===== config.mk =====
export PLATFORM = asap7
export DESIGN_NAME = phoneme_player
export DESIGN_NICKNAME = d
export VERILOG_FILES = /design/src/rtl/phoneme_player.sv
export SDC_FILE = /design/constraint.sdc
export NUM_CORES = 1
export LEC_CHECK = 0
export BUFFER_PORTS_ARGS = -buffer_cell BUFx2_ASAP7_75t_R
export CORE_MARGIN = 0.75
export CORE_UTILIZATION = 25
export CORNER = TC
export DETAILED_ROUTE_END_ITERATION = 7
export PLACE_DENSITY = 0.39
export SYNTH_ARGS = -nofsm -noshare
export SYNTH_HDL_FRONTEND = slang
export SYNTH_SLANG_ARGS = --single-unit

===== constraint.sdc =====
# times in ps, capacitances in fF
create_clock -name clk -period 419 [get_ports clk]
set_clock_uncertainty 15 [all_clocks]
set_input_delay 41.9 -clock clk [delete_from_list [all_inputs] [get_ports clk]]
set_output_delay 41.9 -clock clk [all_outputs]
set_load 0.5 [all_outputs]

===== src/rtl/phoneme_player.sv =====
// Phoneme playback engine: looks up a phoneme's sample range in a table held
// in word-addressed sample memory, then streams each 32-bit word as two
// signed 16-bit PCM samples, one per sample_tick.
module phoneme_player #(
  parameter int unsigned       ADDR_W     = 23,
  parameter logic [ADDR_W-1:0] TABLE_BASE = '0
) (
  input  logic              clk,
  input  logic              reset,
  input  logic              start,
  input  logic [7:0]        phoneme_sel,
  output logic              finish,
  output logic              busy,
  input  logic              sample_tick,
  output logic [ADDR_W-1:0] mem_addr,
  output logic              mem_read,
  input  logic              mem_waitrequest,
  input  logic              mem_readdatavalid,
  input  logic [31:0]       mem_readdata,
  output logic [15:0]       audio_out,
  output logic              audio_valid
);

  typedef enum logic [2:0] {
    StIdle,
    StRdStart,
    StRdEnd,
    StFetch,
    StWaitData,
    StPlayLo,
    StPlayHi,
    StDone
  } state_e;

  state_e            state_q;
  logic [ADDR_W-1:0] first_q;
  logic [ADDR_W-1:0] last_q;
  logic [ADDR_W-1:0] cur_q;
  logic [31:0]       word_q;

  logic [ADDR_W-1:0] entry_addr;
  logic [ADDR_W-1:0] rd_word;
  logic              rd_data_ok;

  // Table entry for index n lives at TABLE_BASE + 2n; wraps at ADDR_W bits.
  assign entry_addr = TABLE_BASE + (ADDR_W'(phoneme_sel) << 1);
  assign rd_word    = mem_readdata[ADDR_W-1:0];
  // Read data only counts once the request has been accepted (mem_read low),
  // so a stale beat while a new request is still pending is ignored.
  assign rd_data_ok = !mem_read && mem_readdatavalid;

  assign busy   = (state_q != StIdle);
  assign finish = (state_q == StDone);

  // Playback FSM with registered memory and audio outputs.
  always_ff @(posedge clk) begin
    if (reset) begin
      state_q     <= StIdle;
      mem_read    <= 1'b0;
      mem_addr    <= '0;
      audio_out   <= '0;
      audio_valid <= 1'b0;
      first_q     <= '0;
      last_q      <= '0;
      cur_q       <= '0;
      word_q      <= '0;
    end else begin
      audio_valid <= 1'b0;
      // A request is held until the slave stops stalling, then dropped.
      if (mem_read && !mem_waitrequest) begin
        mem_read <= 1'b0;
      end
      unique case (state_q)
        StIdle: begin
          if (start) begin
            mem_addr <= entry_addr;
            mem_read <= 1'b1;
            state_q  <= StRdStart;
          end
        end
        StRdStart: begin
          if (rd_data_ok) begin
            first_q  <= rd_word;
            mem_addr <= mem_addr + 1'b1;
            mem_read <= 1'b1;
            state_q  <= StRdEnd;
          end
        end
        StRdEnd: begin
          if (rd_data_ok) begin
            last_q <= rd_word;
            if (first_q > rd_word) begin
              // Empty range: nothing to fetch or play.
              state_q <= StDone;
            end else begin
              cur_q    <= first_q;
              mem_addr <= first_q;
              mem_read <= 1'b1;
              state_q  <= StFetch;
            end
          end
        end
        StFetch: begin
          if (mem_read && !mem_waitrequest) begin
            state_q <= StWaitData;
          end
        end
        StWaitData: begin
          if (rd_data_ok) begin
            word_q  <= mem_readdata;
            state_q <= StPlayLo;
          end
        end
        StPlayLo: begin
          if (sample_tick) begin
            audio_out   <= word_q[15:0];
            audio_valid <= 1'b1;
            state_q     <= StPlayHi;
          end
        end
        StPlayHi: begin
          if (sample_tick) begin
            audio_out   <= word_q[31:16];
            audio_valid <= 1'b1;
            if (cur_q == last_q) begin
              state_q <= StDone;
            end else begin
              cur_q    <= cur_q + 1'b1;
              mem_addr <= cur_q + 1'b1;
              mem_read <= 1'b1;
              state_q  <= StFetch;
            end
          end
        end
        StDone: begin
          // start is deliberately not looked at here.
          state_q <= StIdle;
        end
        default: begin
          state_q <= StIdle;
        end
      endcase
    end
  end

endmodule

# == Yosys cells after proc, flatten, opt, wreduce, memory -nomap -nowiden ==
# Cells that the tools add are included.
# W data, S select, Z words.
# word_totals
input_bits,46
output_inout_bits,43
regBits,145
word_cells,78
# op_classes
n_bitwise,1
mux,30
n_addsub,2
n_reduce_logical,18
magnitude_cmp,1
n_eq_ne,17
# op_table
cell,n
$mux W23,6
$pmux W23 S4,1
$add A23 B1 Y23 const B,2
$pmux W23 S2,1
$mux W16,2
$pmux W16 S2,1
$mux W3,9
$pmux W3 S8,1
$eq A23 B23 Y1,1
$gt A23 B23 Y1,1
$ne A2 B2 Y1 const B,9
$reduce_and A7 Y1,2
$eq A3 B3 Y1 const B,4
$mux W1,8
$eq A3 B2 Y1 const B,2
$reduce_and A2 Y1,3
$reduce_and A5 Y1,1
$pmux W1 S4,1
$reduce_bool A2 Y1,2
$reduce_bool A4 Y1,1
$reduce_or A2 Y1,2
$eq A3 B1 Y1 const B,1
$logic_not A3 Y1,1
$reduce_and A3 Y1,1
other kinds (4),6

# == Depth between registers and ports, before layout ==
# logic_depth
word_depth,6
mapped_depth,10
depth_no_buf,7

# == Worst setup path before layout ==
# No wires, ideal clock.
# synth_path
kind,register -> register
start,register first_q[22]
end,register cur_q[0]
path_buffers,1
slack_ps,36.5
path_stages_with_launch,9
period_less_slack_ps,382.5
arrival_time_ps,347.1
setup_time_ps,20.4
t_required_ps,383.6
cell_sequence,DFFHQNx1 > XNOR2x2 > OR5x1 > NOR3x1 > OA21x2 > OR4x1 > BUFx2 > AND4x1 > AO221x1
# synth_between
elab_chain_cells,3
# synth_rtl
element,line,text
from (decl),36,logic [ADDR_W-1:0] first_q;
from (signal assigned),83,first_q <= rd_word;
$gt A23 B23 Y1,92,if (first_q > rd_word) begin
$ne A2 B2 Y1 (no line),--,
$reduce_and A5 Y1 (no line),--,
to (signal assigned),96,cur_q <= first_q;
to (signal assigned),128,cur_q <= cur_q + 1'b1;
to (decl),38,logic [ADDR_W-1:0] cur_q;
# No other way between the ends.
# A chain may end at the register's enable or synchronous reset.

# == Final worst setup path ==
# layout_path
start,register mem_addr[4]
end,register mem_addr[22]
# layout_between
elab_chain_cells,3
# layout_rtl
element,line,text
from (decl),15,"output logic [ADDR_W-1:0] mem_addr,"
from (signal assigned),76,mem_addr <= entry_addr;
from (signal assigned),84,mem_addr <= mem_addr + 1'b1;
from (signal assigned),97,mem_addr <= first_q;
$add A23 B1 Y23,84,
$mux W23,82,if (rd_data_ok) begin
$pmux W23 S4,73,unique case (state_q)
# No other way between the ends. The select of a mux whose other input is x is not followed.

==> flow_summary.toml <==
[worst_hold_path]
hold_class = "input port to flop"
hold_depth = 4
hold_end = "word_q[27]"
hold_start = "mem_readdata[27]"

[grt]
grt_pass1_vias = 9268
grt_usage_pct = 7.96
grt_max_degree = 57
grt_overflow = 0
grt_pass1_wl_um = 5520

[floorplan]
coreArea_um2 = 496
start_util_pct = 25.4
fp.dieW_um = 24.0
die_area_um2 = 574
fp.dieH_um = 24.0
pin_count = 89
num_rows = 82

[routing]
dr_wl_m4_um = 169
m2_length_um = 1590
ant_nets = 0
wl_per_cell_um = 2.89
vias = 9880
drt_pass1_iterations = 4
drt_iter0_markers = 232
wl_m3_um = 1890
drc = 0
via_per_inst = 7.61
routed_wirelength_um = 3760

[clocking]
cts_setup_buffers = 0
clockBufferDepth = 2
cts_buffers = 17
insertion_delay_ps = 88
cts_resized = 0
cts_tree = "done"
cts_num_sinks = 145
clkSlewWorstSetupHoldPaths_ps = 14
h-tree-depth = 4
clockRootBuffer = "BUFx8"

[cells_and_area]
antenna_cells = 0
nets = 1167
drive_gt1_share_pct = 46.4
post-route-util_pct = 30.4
n_fill_cell = 2325
areaGrowthSynthToFinish_pct = 19.7

[placed_design]
gp_congestion = 0.568
place_ws_ps = 30.0
io_buffers = 88
place_hpwl_um = 2700

[timing]
period_needed_ps = 391
tightest_slew_ps = 169
hold_viol_final = 0
fmax_mhz = 2550
finalHoldWorstSlack_ps = 4.63
fin_tns_setup_ps = 0
slew_violations = 0
worst_slack_ps = 27.5
fin_crit_sh_pct = 93.4
setup_violations = 0
rsz0062_at_grt = "no"
relSlewSlack_pct = 47.2

[yosys]
yosys_register_bits = 145
synthCells = 956
synth_nets = 1002
synth_seq_area_share_pct = 33.5
synth.avg_cell_area_um2 = 0.132
yosysUniqueCellTypes = 40
ys_warn_count = 1
synth_area_um2 = 126

[status]
outcome = "complete, no violations"

[worst_setup_path]
r2r_end = "mem_addr[22]"
cp_max_fo = 10
worstPathArrival_ps = 447
required_ps = 475
reg2reg_slack_ps = 28
worstSetupPathType = "flop to flop"
crit_path_end_kind = "flop"
r2r_start = "mem_addr[4]"
start_kind = "flop"
ff2ff_path_depth = 7

[power_and_ir_drop]
power_density_mw_per_mm2 = 11700
irDropWorstVdd_v = 0.00279
power.total_mw = 1.76
leakagePower_nw = 149

[flow_run]
drv_cap = 0
[per-stage QoR]
step,cells,cell area [um^2]
finish,1298,151
global route,1298,151
CTS,1286,150
detailed placement,1189,137
global placement,1189,137
floorplan,956,126
[synth_stat cells, drive strengths merged]
library cell    n  area (um^2)
NOR2           18         1.57
INV            83         3.63
OA22            8         1.17
AND4            6        0.612
AO21           45         3.94
AO221           5        0.729
NOR3            7         1.12
OR5             7        0.831
OA21           26         2.65
AO32           20         2.33
AOI211         25         4.37
OR3            38         3.32
OA211         113         13.2
AO31            3        0.700
AND3           35         3.06
OR2            23         2.04
BUF            77         6.42
MAJ             5        0.656
AOI22           5        0.729
OAI21          24         2.80
AOI21           6        0.700
XNOR2          37         5.95
OAI22           7         1.02
DFFHQN        145         42.3
AO22           20         2.62
AND2           20         1.75
OA31            3        0.656
OR4            19         1.97
NAND2          97         8.54
AO222           3        0.525
OA222           5        0.875
XOR2           21         3.37
[sequential cells by signal, indices dropped and copies added, names as in the netlist]
register and flops:
last_q 23, state_q 3, audio_out 16, first_q 23
audio_valid 1, mem_addr 23, cur_q 23, word_q 32
mem_read 1
[layer usage]
metal | part of all wire, % | up-vias | global-route usage, %
M1 | - | 3780 | -
M2 | 42 | 5608 | 17.7
M3 | 50 | 390 | 16.4
M4 | 4.5 | 102 | 2.26
M5 | 2.9 | 0 | 2.22
M6 | 0 | 0 | 0
M7 | 0 | - | 0
[final cells by class]
cell class              instances  area, um^2  share of cell area [%]
multi-input cells             651        73.8                    48.9
flip-flops and latches        145        42.3                    28.0
clock inverters                11        2.52                    1.67
inverters                      83        3.65                    2.41
clock buffers                  21        6.27                    4.15
repair buffers                223        17.6                    11.7
well taps                     164        4.78                    3.17
[power by group]
group	switching [mW]	total, mW	leakage (nW)	internal [mW]
Sequential	0.0598	0.575	32.0	0.515
Clock	0.223	0.560	11.5	0.337
Combinational	0.315	0.624	105	0.309
[kinds of logic (layout without fill, tap and decap cells)]
family / after synthesis / count (layout) / share of synthesized area (%)
simple gates: 270 / 270 / 19.7
compound gates: 318 / 318 / 30.9
xor+xnor: 58 / 58 / 7.39
flops: 145 / 145 / 33.5
buf+inv: 160 / 338 / 7.96
fa+ha+maj: 5 / 5 / 0.520
[critical path: stages (launching register included)]
cell and delay [ps]:
DFFHQNx1 62, OR5x1 58, OR4x1 72, OR3x1 52
NOR2x1 20, XNOR2x2 37, AO221x1 30, OA211x2 32
[worst max path at each step]
stage                      from            to  slack [ps]
2_1_floorplan       first_q[22]      cur_q[0]          36
3_3_place_gp        mem_addr[4]  mem_addr[22]          33
3_5_place_dp   mem_readdata[19]   mem_addr[1]          30
4_1_cts             mem_addr[4]  mem_addr[22]          30
5_1_grt             first_q[22]   mem_addr[5]          15
6_report            mem_addr[4]  mem_addr[22]          28
[what timing repair did]
action / CTS / global route
endpoints found under the setup margin: 0 / 0
endpoints found under the hold margin: 79 / 18
hold buffers: 65 / 12
[placed cells by master (no fill, tap or decap), drive strengths merged, types with 6 or more instances in the layout]
| cell type | Yosys | layout |
|---|---|---|
| AND2 | 20 | 20 |
| AND3 | 35 | 35 |
| AND4 | 6 | 6 |
| AO21 | 45 | 45 |
| AO22 | 20 | 20 |
| AO32 | 20 | 20 |
| AOI21 | 6 | 6 |
| AOI211 | 25 | 25 |
| BUF | 77 | 244 |
| CKINVDC | 0 | 6 |
| DFFHQN | 145 | 145 |
| INV | 83 | 88 |
| NAND2 | 97 | 97 |
| NOR2 | 18 | 18 |
| NOR3 | 7 | 7 |
| OA21 | 26 | 26 |
| OA211 | 113 | 113 |
| OA22 | 8 | 8 |
| OAI21 | 24 | 24 |
| OAI22 | 7 | 7 |
| OR2 | 23 | 23 |
| OR3 | 38 | 38 |
| OR4 | 19 | 19 |
| OR5 | 7 | 7 |
| XNOR2 | 37 | 37 |
| XOR2 | 21 | 21 |
No activity file was read; power rests on OpenSTA's default activity.
